--- src/rtl/pipeline_pkg.sv ---
// Shared pipeline types for the RV32I core: ID/EX control and index bundles,
// selector widths used by decode and execute, and the NOP encodings.
package pipeline_pkg;

   localparam int unsigned AluASelWidth   = 2;
   localparam int unsigned AluBSelWidth   = 1;
   localparam int unsigned NextPcSelWidth = 2;
   localparam int unsigned AluOpWidth     = 3;
   localparam int unsigned RegIdxWidth    = 5;
   localparam int unsigned Funct3Width    = 3;

   // next_pc_sel encoding 0 is PC+4, so an all-zero bundle never redirects.
   typedef struct packed {
      logic                      valid;
      logic                      write;
      logic                      store;
      logic                      load;
      logic                      branch;
      logic [AluASelWidth-1:0]   alu_a_sel;
      logic [AluBSelWidth-1:0]   alu_b_sel;
      logic [NextPcSelWidth-1:0] next_pc_sel;
      logic [AluOpWidth-1:0]     alu_op;
   } id_ex_ctrl_t;

   typedef struct packed {
      logic [RegIdxWidth-1:0] rs1;
      logic [RegIdxWidth-1:0] rs2;
      logic [RegIdxWidth-1:0] rd;
      logic [Funct3Width-1:0] funct3;
   } id_ex_data_t;

   localparam id_ex_ctrl_t ID_EX_NOP      = '0;
   localparam id_ex_data_t ID_EX_DATA_NOP = '0;

   // True when the bundle has an architecturally visible side effect.
   function automatic logic has_side_effect(id_ex_ctrl_t c);
      return c.valid & (c.write | c.store | c.branch | (c.next_pc_sel != '0));
   endfunction

endpackage

--- src/rtl/load_use_detector.sv ---
// Combinational load-use hazard check between the load in execute and the
// instruction in decode. Both source indices are always compared.
module load_use_detector
   import pipeline_pkg::*;
(
   input  logic                   ex_valid,
   input  logic                   ex_load,
   input  logic [RegIdxWidth-1:0] ex_rd,
   input  logic                   id_valid,
   input  logic [RegIdxWidth-1:0] id_rs1,
   input  logic [RegIdxWidth-1:0] id_rs2,
   output logic                   hazard
);

   logic load_in_ex;
   logic src_match;

   always_comb begin
      load_in_ex = ex_valid & ex_load & (ex_rd != '0);
      src_match  = (id_rs1 == ex_rd) | (id_rs2 == ex_rd);
      hazard     = load_in_ex & id_valid & src_match;
   end

endmodule

--- src/rtl/id_ex_register.sv ---
// Decode-to-execute pipeline register with load-use bubble insertion,
// execute-flush squashing and a count of inserted bubbles.
module id_ex_register
   import pipeline_pkg::*;
#(
   parameter int unsigned XLEN = 32
) (
   input  logic                      clk,
   input  logic                      rst_n,
   input  logic                      id_valid,
   input  logic                      id_write,
   input  logic                      id_store,
   input  logic                      id_load,
   input  logic                      id_branch,
   input  logic [AluASelWidth-1:0]   id_alu_operand_a_selector,
   input  logic [AluBSelWidth-1:0]   id_alu_operand_b_selector,
   input  logic [NextPcSelWidth-1:0] id_next_pc_selector,
   input  logic [AluOpWidth-1:0]     id_alu_operations_selector,
   input  logic [XLEN-1:0]           id_pc,
   input  logic [XLEN-1:0]           id_rs1_data,
   input  logic [XLEN-1:0]           id_rs2_data,
   input  logic [XLEN-1:0]           id_immediate,
   input  logic [RegIdxWidth-1:0]    id_rs1,
   input  logic [RegIdxWidth-1:0]    id_rs2,
   input  logic [RegIdxWidth-1:0]    id_rd,
   input  logic [Funct3Width-1:0]    id_funct3,
   input  logic                      ex_flush,
   output logic                      decode_stall,
   output logic                      ex_valid,
   output logic                      ex_write,
   output logic                      ex_store,
   output logic                      ex_load,
   output logic                      ex_branch,
   output logic [AluASelWidth-1:0]   ex_alu_operand_a_selector,
   output logic [AluBSelWidth-1:0]   ex_alu_operand_b_selector,
   output logic [NextPcSelWidth-1:0] ex_next_pc_selector,
   output logic [AluOpWidth-1:0]     ex_alu_operations_selector,
   output logic [XLEN-1:0]           ex_pc,
   output logic [XLEN-1:0]           ex_rs1_data,
   output logic [XLEN-1:0]           ex_rs2_data,
   output logic [XLEN-1:0]           ex_immediate,
   output logic [RegIdxWidth-1:0]    ex_rs1,
   output logic [RegIdxWidth-1:0]    ex_rs2,
   output logic [RegIdxWidth-1:0]    ex_rd,
   output logic [Funct3Width-1:0]    ex_funct3,
   output logic [31:0]               bubble_count
);

   id_ex_ctrl_t     id_ctrl, ctrl_d, ctrl_q;
   id_ex_data_t     id_idx, idx_d, idx_q;
   logic [XLEN-1:0] pc_d, pc_q;
   logic [XLEN-1:0] rs1_data_d, rs1_data_q;
   logic [XLEN-1:0] rs2_data_d, rs2_data_q;
   logic [XLEN-1:0] imm_d, imm_q;
   logic [31:0]     bubble_d, bubble_q;
   logic            hazard;

   always_comb begin
      id_ctrl = '{
         valid:       id_valid,
         write:       id_write,
         store:       id_store,
         load:        id_load,
         branch:      id_branch,
         alu_a_sel:   id_alu_operand_a_selector,
         alu_b_sel:   id_alu_operand_b_selector,
         next_pc_sel: id_next_pc_selector,
         alu_op:      id_alu_operations_selector
      };
      id_idx = '{
         rs1:    id_rs1,
         rs2:    id_rs2,
         rd:     id_rd,
         funct3: id_funct3
      };
   end

   load_use_detector u_load_use_detector (
      .ex_valid (ctrl_q.valid),
      .ex_load  (ctrl_q.load),
      .ex_rd    (idx_q.rd),
      .id_valid (id_valid),
      .id_rs1   (id_rs1),
      .id_rs2   (id_rs2),
      .hazard   (hazard)
   );

   // A flush squashes decode upstream too, so there is nothing to hold.
   assign decode_stall = hazard & ~ex_flush;

   always_comb begin
      ctrl_d     = ID_EX_NOP;
      idx_d      = ID_EX_DATA_NOP;
      pc_d       = '0;
      rs1_data_d = '0;
      rs2_data_d = '0;
      imm_d      = '0;
      bubble_d   = bubble_q;
      if (ex_flush) begin
         // NOP defaults stand; flush outranks the hazard.
      end else if (hazard) begin
         bubble_d = bubble_q + 32'd1;
      end else begin
         ctrl_d     = id_ctrl;
         idx_d      = id_idx;
         pc_d       = id_pc;
         rs1_data_d = id_rs1_data;
         rs2_data_d = id_rs2_data;
         imm_d      = id_immediate;
      end
   end

   always_ff @(posedge clk) begin
      if (!rst_n) begin
         ctrl_q     <= ID_EX_NOP;
         idx_q      <= ID_EX_DATA_NOP;
         pc_q       <= '0;
         rs1_data_q <= '0;
         rs2_data_q <= '0;
         imm_q      <= '0;
         bubble_q   <= '0;
      end else begin
         ctrl_q     <= ctrl_d;
         idx_q      <= idx_d;
         pc_q       <= pc_d;
         rs1_data_q <= rs1_data_d;
         rs2_data_q <= rs2_data_d;
         imm_q      <= imm_d;
         bubble_q   <= bubble_d;
      end
   end

   assign ex_valid                   = ctrl_q.valid;
   assign ex_write                   = ctrl_q.write;
   assign ex_store                   = ctrl_q.store;
   assign ex_load                    = ctrl_q.load;
   assign ex_branch                  = ctrl_q.branch;
   assign ex_alu_operand_a_selector  = ctrl_q.alu_a_sel;
   assign ex_alu_operand_b_selector  = ctrl_q.alu_b_sel;
   assign ex_next_pc_selector        = ctrl_q.next_pc_sel;
   assign ex_alu_operations_selector = ctrl_q.alu_op;
   assign ex_pc                      = pc_q;
   assign ex_rs1_data                = rs1_data_q;
   assign ex_rs2_data                = rs2_data_q;
   assign ex_immediate               = imm_q;
   assign ex_rs1                     = idx_q.rs1;
   assign ex_rs2                     = idx_q.rs2;
   assign ex_rd                      = idx_q.rd;
   assign ex_funct3                  = idx_q.funct3;
   assign bubble_count               = bubble_q;

endmodule

--- config.mk ---
export PLATFORM = asap7
export DESIGN_NAME = id_ex_register
export DESIGN_NICKNAME = d
export VERILOG_FILES = /design/src/rtl/pipeline_pkg.sv /design/src/rtl/load_use_detector.sv /design/src/rtl/id_ex_register.sv
export SDC_FILE = /design/constraint.sdc
export NUM_CORES = 1
export LEC_CHECK = 0
export BUFFER_PORTS_ARGS = -buffer_cell BUFx3_ASAP7_75t_R
export CELL_PAD_IN_SITES_DETAIL_PLACEMENT = 1
export CELL_PAD_IN_SITES_GLOBAL_PLACEMENT = 1
export CORE_ASPECT_RATIO = 1.75
export CORE_MARGIN = 1
export CORE_UTILIZATION = 36
export CORNER = TC
export DETAILED_ROUTE_END_ITERATION = 6
export GPL_TIMING_DRIVEN = 0
export PLACE_DENSITY_LB_ADDON = 0.08
export REMOVE_ABC_BUFFERS = 1
export SLEW_MARGIN = 15
export SYNTH_ARGS = -nofsm -noshare
export SYNTH_HDL_FRONTEND = slang
export SYNTH_SLANG_ARGS = --single-unit
--- constraint.sdc ---
# times in ps, capacitances in fF
create_clock -name clk -period 380 [get_ports clk]
set_input_delay 76 -clock clk [delete_from_list [all_inputs] [get_ports clk]]
set_output_delay 76 -clock clk [all_outputs]
set_load 3 [all_outputs]
==> Yosys cells after proc, flatten, opt, wreduce, memory -nomap -nowiden <==
Cells that the tools add are included.
Widths: inputs -> output; s select.
{ "word_totals": {"ff_bits": 191, "latch_bits": 0, "ram_bits": 0, "romBits": 0, "inputBits": 162, "output_inout_bits": 192, "memories": 0} }
{ "classes": {"add_sub_neg": 1, "multipliers": 0, "div": 0, "n_lt_le_gt_ge": 0, "n_eq_ne": 2, "shift": 0, "muxes": 0, "n_bitwise": 8, "n_reduce_logical": 3} }
{ "ops": {"columns": ["cell", "n"], "rows": [
  ["$add 32x1->32 const B", 1],
  ["$eq 5x5->1", 2],
  ["$and 1x1->1", 5],
  ["$reduce_bool 5->1", 1],
  ["$reduce_or 3->1", 1],
  ["$not 1->1", 2],
  ["$reduce_and 2->1", 1],
  ["$or 1x1->1", 1]
]} }

==> Depth between registers and ports, before layout <==
Gate-level depths: netlist (run 1).
{ "depth": {"depth_word": 5, "depth_mapped": 8, "depth_no_buf": 5} }

==> Hierarchy <==
Synthesis (run 1) repeated with hierarchy kept, for this count alone.
{ "hier_totals": {"hier_cells": 774, "hier_area_um2": 101.681} }
{ "modules_own_cells": {"columns": ["module", "instances", "cells_per_inst", "area_each_um2", "seq_area_each_um2"], "rows": [
  ["id_ex_register", 1, 759, 99.231, 55.696],
  ["load_use_detector", 1, 15, 2.449, 0.000]
]} }

==> Least setup slack after synthesis (run 1) <==
OpenSTA, ideal clock, no wires.
{ "synth_timing": {"path_type": "input-to-output", "startpoint": "input port id_rs2[1]", "endpoint": "output port decode_stall", "t_arrival_ps": 240.5, "slack_ps": 63.5, "stages": 5, "cell_sequence": "XNOR2x1 OR5x1 BUFx6f AOI211x1 BUFx6f"} }
{ "synth_between": {"elab_chain_len": 4} }
{ "synth_rtl": {"columns": ["element", "line", "text"], "rows": [
  ["start, declared", "id_ex_register.sv:24", "input logic [RegIdxWidth-1:0] id_rs2,"],
  ["$eq 5x5->1", "load_use_detector.sv:20", "src_match = (id_rs1 == ex_rd) | (id_rs2 == ex_rd);"],
  ["$or 1x1->1", "load_use_detector.sv:20", null],
  ["$and 1x1->1", "load_use_detector.sv:21", "hazard = load_in_ex & id_valid & src_match;"],
  ["$and 1x1->1", "id_ex_register.sv:89", "assign decode_stall = hazard & ~ex_flush;"],
  ["end, declared", "id_ex_register.sv:28", "output logic decode_stall,"]
]} }
No other way between the ends.

==> Worst setup path after layout (run 1) <==
{ "layout_timing": {"startpoint": "register idx_q (netlist bit ex_rd[3])", "endpoint": "output port decode_stall"} }
{ "layout_between": {"elab_chain_len": 5} }
{ "layout_rtl": {"columns": ["element", "line", "text"], "rows": [
  ["start, declared", "id_ex_register.sv:50", "id_ex_data_t id_idx, idx_d, idx_q;"],
  ["start signal, assigned", "id_ex_register.sv:124", "idx_q <= idx_d;"],
  ["$reduce_bool 5->1", "load_use_detector.sv:19", "load_in_ex = ex_valid & ex_load & (ex_rd != '0);"],
  ["$and 1x1->1", "load_use_detector.sv:19", null],
  ["$and 1x1->1", "load_use_detector.sv:21", null],
  ["$and 1x1->1 (*)", "load_use_detector.sv:21", null],
  ["$and 1x1->1 (*)", "id_ex_register.sv:89", null]
]} }
Mark *: on every way between the ends. The rest lies on a longest branch, timed or not.

==> results.sh, run 1 <==
export IMPL_place_gp_congestion=0.5571
export IMPL_crit_required_ps=304
export IMPL_vias_per_cell=5.513
export IMPL_grt_first_pass_wirelength_um=3874
export IMPL_start_util_pct=36.51
export IMPL_p_per_area_nw_per_um2=9779
export IMPL_hp_start="id_alu_operand_a_selector[0]"
export IMPL_first_iter_violations=64
export IMPL_grt_start_max_net_pins=35
export IMPL_routed_wl_um=2589
export IMPL_placed_area_um2=134.7
export IMPL_slew_headroom_pct=63.89
export IMPL_port_buffers=353
export IMPL_syn_to_final_growth_pct=42.36
export IMPL_synth_area_leaders="DFFHQNx1 55%, AND2x2 14%, INVx1 8.7%, OR3x1 2.0%, OA21x2 1.9%"
export IMPL_synth_cells=750
export IMPL_nets=1264
export IMPL_grt_setup_unrepaired="true"
export IMPL_synth_ff_type="DFFHQNx1"
export IMPL_syn_area_per_cell_um2=0.1340
export IMPL_synthArstFlopShare_pct=0
export IMPL_clk_path_buf_depth=2
export IMPL_hp_class="in2reg"
export IMPL_clk_pin_slew_worst_paths_ps=16
export IMPL_ff2ff_path_depth=8
export IMPL_path_max_fanout=5
export IMPL_reg2reg_to="ex_immediate[24]"
export IMPL_core_area_um2=275.2
export IMPL_diodes=0
export IMPL_design_power_total_mw=1.399
export IMPL_clk_insertion_delay_late_ps=80
export IMPL_drive_gt1_share_pct=54.08
export IMPL_yosys_area_top_type="DFFHQNx1"
export IMPL_cts_sinks=191
export IMPL_numCtsBuffers=17
export IMPL_chipHeight_um=24.10
export IMPL_holdPathStages=2
export IMPL_dp_hpwl_um=2151
export IMPL_vias=7040
export IMPL_seq_area_frac_synth_pct=55.43
export IMPL_die_w_um=14.63
export IMPL_worstMarginPinSlew_ps=115.5
export IMPL_worstSetupEndpointType="output pin"
export IMPL_ctsRootBufferMaster="BUFx8"
export IMPL_stdcell_area_um2=143.0
export IMPL_ant_nets=0
export IMPL_die_area_um2=352.5
export IMPL_fin_skew_ps=6.907
export IMPL_min_to="ex_alu_operand_a_selector[0]"
export IMPL_hold_viol_final=0
export IMPL_period_share_pct=99.70
export IMPL_ir_drop_uv=3939
export IMPL_final_setup_viol_count=0
export IMPL_grt_pass1_vias=7364
export IMPL_wl_per_cell_um=2.027
export IMPL_p_leak_nw=148.7
export IMPL_num_io_pins=354
export IMPL_start_kind="flop"
export IMPL_post_route_min_period_ps=378.9
export IMPL_crit_start="ex_rd[3]"
export IMPL_grt_use_total_pct=9.139
export IMPL_maxCapViolations=0
export IMPL_finish_utilization_pct=51.98
export IMPL_synth_cell_types=28
export IMPL_max_freq_mhz=2639
export IMPL_htreeDepth=4
export IMPL_synth_area_um2=100.5
export IMPL_synth_top_area_share_pct=55.43
export IMPL_first_pass_iters=4
export IMPL_ys_ff_latch=191
export IMPL_worstPathArrival_ps=303
export IMPL_grt_ovfl_total=0
export IMPL_yosys_warnings=1
export IMPL_status="finished clean"
export IMPL_drc=0
export IMPL_r2r_slack_ps=9
export IMPL_r2r_start="ex_rd[3]"
export IMPL_critPathKind="reg2out"
export IMPL_fp_row_count=81
export IMPL_cts_tree="done"
export IMPL_slew_viol_final=0
## Yosys cell counts (all sizes together), types with 8 or more instances
| cell | instances |
|---|---|
| INV | 200 |
| OA21 | 19 |
| OR3 | 23 |
| BUF | 33 |
| NOR2 | 9 |
| DFFHQN | 191 |
| XNOR2 | 12 |
| AND2 | 161 |
| AO21 | 8 |
| AND3 | 22 |
| OR4 | 16 |
| OR2 | 9 |
| NOR3 | 8 |
## routing by layer
metal,wire [um],share of wire (%),global-route usage (%)
M3,1146,44,17.37
M7,0,0,0
M2,732,28,13.83
M5,338,13,7.682
M4,372,14,6.821
M6,0,0,0
## where the power goes
group	internal [mW]	leakage, nW	total [mW]	switching [mW]
registers	0.617	42.6	0.623	0.00632
logic	0.0810	94.5	0.137	0.0558
clock network	0.389	11.6	0.639	0.250
## per-stage QoR
step | hold WS (ps) | worst slack, ps | TNS (ps) | cells
floorplan | 63.10 | -56.31 | -8953 | 717
global placement | 66.72 | -163.5 | -25010 | 1232
detailed placement | 66.45 | -51.14 | -457.6 | 1238
CTS | 10.18 | -7.451 | -7.451 | 1275
global route | 8.830 | -14.17 | -14.17 | 1277
finish | 12.95 | 1.127 | 0 | 1277
## cells in the final DEF, fill, tap and decap left out, drive strengths merged, types with 12 or more instances in the layout
master and instances:
OR4 16, BUF 390, DFFHQN 191, XNOR2 12, OR3 23, INV 207
AND2 161, OA21 19, AND3 22
## worst max-delay path: stages, from the launching register on
cell	delay (ps)
DFFHQNx1	70
XNOR2x1	29
OR5x2	66
AOI211x1	29
BUFx3	29
## state kept, by name, summed over array words and instances, names as in the netlist, 2 cells and up
name                        flops
bubble_count                   32
ex_next_pc_selector             2
ex_rd                           5
ex_immediate                   32
ex_rs2_data                    32
ex_alu_operations_selector      3
ex_pc                          32
ex_rs2                          5
ex_alu_operand_a_selector       2
ex_funct3                       3
ex_rs1_data                    32
ex_rs1                          5
## cell type report
cell class              instances  area (um^2)
clock inverters                 8       0.9623
inverters                     200        8.748
fillers                      1917        132.1
well taps                     162        4.724
clock buffers                  24        6.809
flip-flops and latches        191        55.70
repair buffers                366        33.07
multi-input cells             326        33.02
## how the worst max path moves through the flow
stage,to,slack [ps],cells past startpoint
after floorplan,ex_alu_operand_a_selector[0],-56,5
after global placement,ex_rs2_data[28],-163,6
after detailed placement,decode_stall,-51,5
after CTS,decode_stall,-7,4
after global routing,decode_stall,-14,4
final,decode_stall,1,4
## cell families (layout without fill, tap and decap cells)
logic type | Yosys count | count (layout) | share of synthesized area, %
AO/OA/AOI/OAI | 49 | 49 | 6.342
AND/OR/NAND/NOR | 265 | 265 | 24.44
buffers and inverters | 233 | 598 | 11.73
XOR/XNOR | 12 | 12 | 2.061
flip-flops | 191 | 191 | 55.43
## what timing repair did
item	4_1_cts	5_1_grt
endpoints found under the hold margin	0	0
pin swaps	5	2
setup endpoints to repair	24	31
hold buffers	0	0
gates resized for setup	2	0
setup buffers	5	3
No activity file was read; power rests on OpenSTA's default activity.
==> inputs of run 2 (changes only) <==
--- a/config.mk
+++ b/config.mk
@@ -10,8 +10,9 @@
 export CELL_PAD_IN_SITES_GLOBAL_PLACEMENT = 1
 export CORE_ASPECT_RATIO = 1.75
 export CORE_MARGIN = 1
-export CORE_UTILIZATION = 36
+export CORE_UTILIZATION = 37
 export CORNER = TC
+export CTS_BUF_LIST = BUFx8_ASAP7_75t_R
 export DETAILED_ROUTE_END_ITERATION = 6
 export GPL_TIMING_DRIVEN = 0
 export PLACE_DENSITY_LB_ADDON = 0.08
==> results.sh, run 2 (synthesis gave the netlist of run 1 again) <==
export IMPL_status="complete, but fails checks"
export IMPL_violations="negative setup slack"
export IMPL_routed_wl_um=2570
export IMPL_start_util_pct=37.45
export IMPL_drc=0
export IMPL_vias_per_cell=5.484
export IMPL_p_int_mw=0.8868
export IMPL_slew_headroom_pct=35.94
export IMPL_p_sw_share_pct=24.06
export IMPL_cts_sinks=191
export IMPL_cts_tree="done"
export IMPL_final_common_cell="BUFx3"
export IMPL_worstMarginPinSlew_ps=205.0
export IMPL_die_area_um2=344.0
export IMPL_hp_class="in2reg"
export IMPL_post_route_min_period_ps=381.2
export IMPL_post_place_ws_ps=-51.47
export IMPL_nets=1276
export IMPL_stdcell_area_um2=141.0
export IMPL_clk_path_buf_depth=2
export IMPL_layout_common_cells="372 x BUFx3, 201 x INVx1, 191 x DFFHQNx1"
export IMPL_n_fill_cell=1945
export IMPL_slew_viol_final=0
export IMPL_placed_area_um2=134.4
export IMPL_ctsRootBufferMaster="BUFx8"
export IMPL_tns_ps=-1.247
export IMPL_maxCapViolations=0
export IMPL_m4_usage_pct=7.337
export IMPL_first_iter_violations=86
export IMPL_pwr_share_comb_pct=11.9
export IMPL_diodes=0
export IMPL_setup_slack_ps=-1.247
export IMPL_wl_m2_um=721
export IMPL_clk_insertion_delay_late_ps=66
export IMPL_grt_ovfl_total=0
export IMPL_worstSetupEndpointType="output pin"
export IMPL_grt_setup_unrepaired="true"
export IMPL_fp_row_count=80
export IMPL_ff2ff_path_depth=7
export IMPL_path_max_fanout=4
export IMPL_dr_wl_m3_um=1164
export IMPL_drive_gt1_share_pct=54.26
export IMPL_port_buffers=353
export IMPL_crit_required_ps=304
export IMPL_p_per_area_nw_per_um2=8282
export IMPL_fin_skew_ps=5.190
export IMPL_htreeDepth=4
export IMPL_final_setup_viol_count=1
export IMPL_worstPathArrival_ps=305
export IMPL_clk_pin_slew_worst_paths_ps=21
export IMPL_start_kind="flop"
export IMPL_num_io_pins=354
export IMPL_grt_start_max_net_pins=35
export IMPL_grt_first_pass_wirelength_um=3880
export IMPL_place_gp_congestion=0.5513
export IMPL_ir_drop_uv=3128
export IMPL_core_area_um2=268.3
export IMPL_die_w_um=14.46
export IMPL_pwr_share_seq_pct=52.8
export IMPL_vias=7052
export IMPL_wl_per_cell_um=1.998
export IMPL_grt_pass1_vias=7387
export IMPL_hold_ws_ps=26.35
export IMPL_p_leak_nw=144.6
export IMPL_p_sw_mw=0.2811
export IMPL_m2_usage_pct=13.89
export IMPL_syn_to_final_growth_pct=40.37
export IMPL_chipHeight_um=23.80
export IMPL_route_m4_wl_um=374
export IMPL_numCtsBuffers=17
export IMPL_hold_viol_final=0
export IMPL_period_share_pct=100.3
export IMPL_use_m3_pct=18.40
export IMPL_critPathKind="reg2out"
export IMPL_holdPathStages=2
export IMPL_grt_use_total_pct=9.332
export IMPL_first_pass_iters=4
export IMPL_max_freq_mhz=2623
export IMPL_clkPwrFrac_pct=35.2
export IMPL_busiest_layer="M3"
export IMPL_dp_hpwl_um=2146
export IMPL_ant_nets=0
run 2: cell types whose count changed in the layout (fill, tap and decap cells not counted), moves of 3 or more:
cell | before | now
BUFx8 | 1 | 20
BUFx4f | 3 | 0
BUFx3 | 360 | 372
BUFx12 | 0 | 3
BUFx16f | 18 | 0
run 2: repair_timing:
item | in CTS | in global routing
gates resized for setup | 1 | 0
setup buffers | 14 | 6
pin swaps | 4 | 3
endpoints found under the setup margin | 52 | 32
hold buffers | 0 | 0
run 2: power by group through the flow:
| stage | Combinational, mW | Clock, mW | Sequential (mW) |
|---|---|---|---|
| global placement | 0.137 | 0 | 0.640 |
| CTS | 0.141 | 0.420 | 0.618 |
| finish | 0.139 | 0.412 | 0.617 |
| detailed placement | 0.138 | 0 | 0.640 |
| floorplan | 0.0592 | 0 | 0.639 |
| global route | 0.146 | 0.435 | 0.617 |
run 2: layout make-up:
type | count | area (um^2) | area share, %
tap | 160 | 4.666 | 3.308
clock buffer | 20 | 3.499 | 2.481
multi-input combinational | 326 | 33.10 | 23.47
sequential | 191 | 55.70 | 39.49
clock inverter | 11 | 1.414 | 1.003
inverter | 200 | 8.748 | 6.203
timing repair buffer | 378 | 33.91 | 24.05
run 2: layer usage:
| metal | part of all wire (%) | vias up |
|---|---|---|
| M3 | 45 | 486 |
| M5 | 12 | 0 |
| M2 | 28 | 3426 |
| M4 | 15 | 219 |
| M6 | 0 | 0 |
| M1 | - | 2921 |
| M7 | 0 | - |
run 2: worst max-delay path: stages (launching register included):
cell      delay [ps]
DFFHQNx1          60
BUFx6f            26
XNOR2x1           20
OR5x1             53
BUFx3             27
AOI211x1          25
BUFx3             29
run 2: per-stage QoR:
step / instances / utilization (%) / power (mW)
2_1_floorplan: 717 / - / 0.6985
3_3_place_gp: 1230 / 49.57 / 0.7770
3_5_place_dp: 1236 / 50.11 / 0.7783
4_1_cts: 1281 / 52.46 / 1.179
5_1_grt: 1286 / 52.57 / 1.198
6_report: 1286 / 52.57 / 1.168
run 2: path summary, 6_finish.rpt:
check / endpoint / startpoint / slack [ps]
min: ex_alu_operations_selector[2] / id_alu_operations_selector[2] / 26
max reg2reg: bubble_count[29] / ex_rd[1] / 13
min reg2reg: bubble_count[31] / bubble_count[31] / 66
max: decode_stall / ex_rd[1] / -1
==> inputs of run 3 (changes only) <==
==> constraint.sdc (replaced) <==
# times in ps, capacitances in fF
create_clock -name clk -period 380 [get_ports clk]
set_input_delay 76 -clock clk [delete_from_list [all_inputs] [get_ports clk]]
set_output_delay 76 -clock clk [all_outputs]
set_load 1 [all_outputs]
==> results.sh, run 3 (synthesis gave the netlist of run 1 again) <==
export IMPL_hold_viol_final=0
export IMPL_clk_insertion_delay_late_ps=66
export IMPL_cts_sinks=191
export IMPL_setup_slack_ps=5.781
export IMPL_syn_to_final_growth_pct=40.28
export IMPL_drive_gt1_share_pct=54.22
export IMPL_die_area_um2=344.0
export IMPL_port_buffers=353
export IMPL_grt_start_max_net_pins=35
export IMPL_design_power_total_mw=1.152
export IMPL_multi_input_area_um2=33.10
export IMPL_p_per_area_nw_per_um2=8173
export IMPL_place_inst=1236
export IMPL_cts_hold_buf=0
export IMPL_tns_ps=0
export IMPL_first_pass_iters=3
export IMPL_grt_setup_unrepaired="true"
export IMPL_max_stage_delay_ps=63
export IMPL_clk_path_buf_depth=2
export IMPL_post_route_min_period_ps=374.2
export IMPL_n_fill_cell=1942
export IMPL_die_w_um=14.46
export IMPL_final_common_cell="BUFx3"
export IMPL_htreeDepth=4
export IMPL_dp_hpwl_um=2146
export IMPL_seqCellArea_um2=55.70
export IMPL_ir_drop_uv=3091
export IMPL_place_gp_congestion=0.5513
export IMPL_critPathKind="reg2out"
export IMPL_worstSetupEndpointType="output pin"
export IMPL_wl_per_cell_um=1.998
export IMPL_crit_required_ps=304
export IMPL_hold_ws_ps=26.34
export IMPL_maxCapViolations=0
export IMPL_vias=7047
export IMPL_clk_pin_slew_worst_paths_ps=21
export IMPL_cts_tree="done"
export IMPL_placed_area_um2=134.4
export IMPL_period_share_pct=98.48
export IMPL_core_area_um2=268.3
export IMPL_ctsRootBufferMaster="BUFx8"
export IMPL_fp_row_count=80
export IMPL_path_max_fanout=4
export IMPL_status="finished clean"
export IMPL_layout_common_cells="371 x BUFx3, 201 x INVx1, 191 x DFFHQNx1"
export IMPL_start_util_pct=37.45
export IMPL_num_io_pins=354
export IMPL_first_iter_violations=80
export IMPL_post_place_ws_ps=-47.29
export IMPL_nets=1275
export IMPL_hp_class="in2reg"
export IMPL_grt_first_pass_wirelength_um=3872
export IMPL_fin_skew_ps=5.019
export IMPL_diodes=0
export IMPL_finish_utilization_pct=52.54
export IMPL_crit_path_top_delay_cell="DFFHQNx1"
export IMPL_routed_wl_um=2568
export IMPL_cpMostUsedCell="BUFx3"
export IMPL_grt_ovfl_total=0
export IMPL_slew_headroom_pct=36.31
export IMPL_max_freq_mhz=2672
export IMPL_grt_pass1_vias=7358
export IMPL_crit_chain="BUFx3, XNOR2x1, OR5x1, BUFx3, AOI211x1, BUFx3"
export IMPL_slew_viol_final=0
export IMPL_p_leak_nw=144.4
export IMPL_worstMarginPinSlew_ps=203.8
export IMPL_start_kind="flop"
export IMPL_fin_cells=1285
export IMPL_vias_per_cell=5.484
export IMPL_grt_use_total_pct=9.317
export IMPL_numCtsBuffers=17
export IMPL_chipHeight_um=23.80
export IMPL_stdcell_area_um2=140.9
export IMPL_worstPathArrival_ps=298
export IMPL_final_setup_viol_count=0
export IMPL_drc=0
export IMPL_ant_nets=0
==> run 3: cell types whose count changed in the layout (fill, tap and decap cells not counted) <==
| cell | previous run | this run |
|---|---|---|
| BUFx3 | 372 | 371 |
==> run 3: timing repair <==
| action | 4_1_cts | 5_1_grt |
|---|---|---|
| setup endpoints to repair | 52 | 35 |
| setup buffers | 11 | 8 |
| pin swaps | 4 | 4 |
| resized for setup | 1 | 0 |
==> run 3: worst max-delay path: cells and delay by family, from the launching register on <==
| kind | cells | cell delay (ps) |
|---|---|---|
| compound gates | 1 | 24 |
| xor+xnor | 1 | 20 |
| buf+inv | 3 | 79 |
| simple gates | 1 | 47 |
| flops | 1 | 63 |
==> run 3: power by group <==
part           leakage [nW]  internal (mW)  switching, mW
clock                  5.95          0.193          0.219
sequential             42.6          0.611        0.00571
combinational          95.8         0.0815         0.0414
==> run 3: final timing paths <==
check	from	to	slack (ps)	depth (start not counted)
worst min register to register	bubble_count[31]	bubble_count[31]	66	2
worst max register to register	ex_rd[2]	bubble_count[29]	15	7
worst max-delay path	ex_rd[2]	decode_stall	6	6
worst min-delay path	id_alu_operations_selector[2]	ex_alu_operations_selector[2]	26	2
==> run 3: area by class of cell <==
| type | count | share of cell area (%) |
|---|---|---|
| flip-flops and latches | 191 | 39.52 |
| repair buffers | 377 | 24.00 |
| multi-input cells | 326 | 23.48 |
| inverters | 200 | 6.207 |
| well taps | 160 | 3.310 |
| clock buffers | 20 | 2.483 |
| clock inverters | 11 | 1.003 |
==> run 3: metal layers <==
layer | up-vias | track usage [%] | routed length [um]
M7 | - | 0 | 0
M6 | 0 | 0 | 0
M5 | 0 | 6.939 | 314
M4 | 223 | 7.337 | 378
M1 | 2920 | - | -
M3 | 491 | 18.30 | 1160
M2 | 3413 | 13.86 | 714
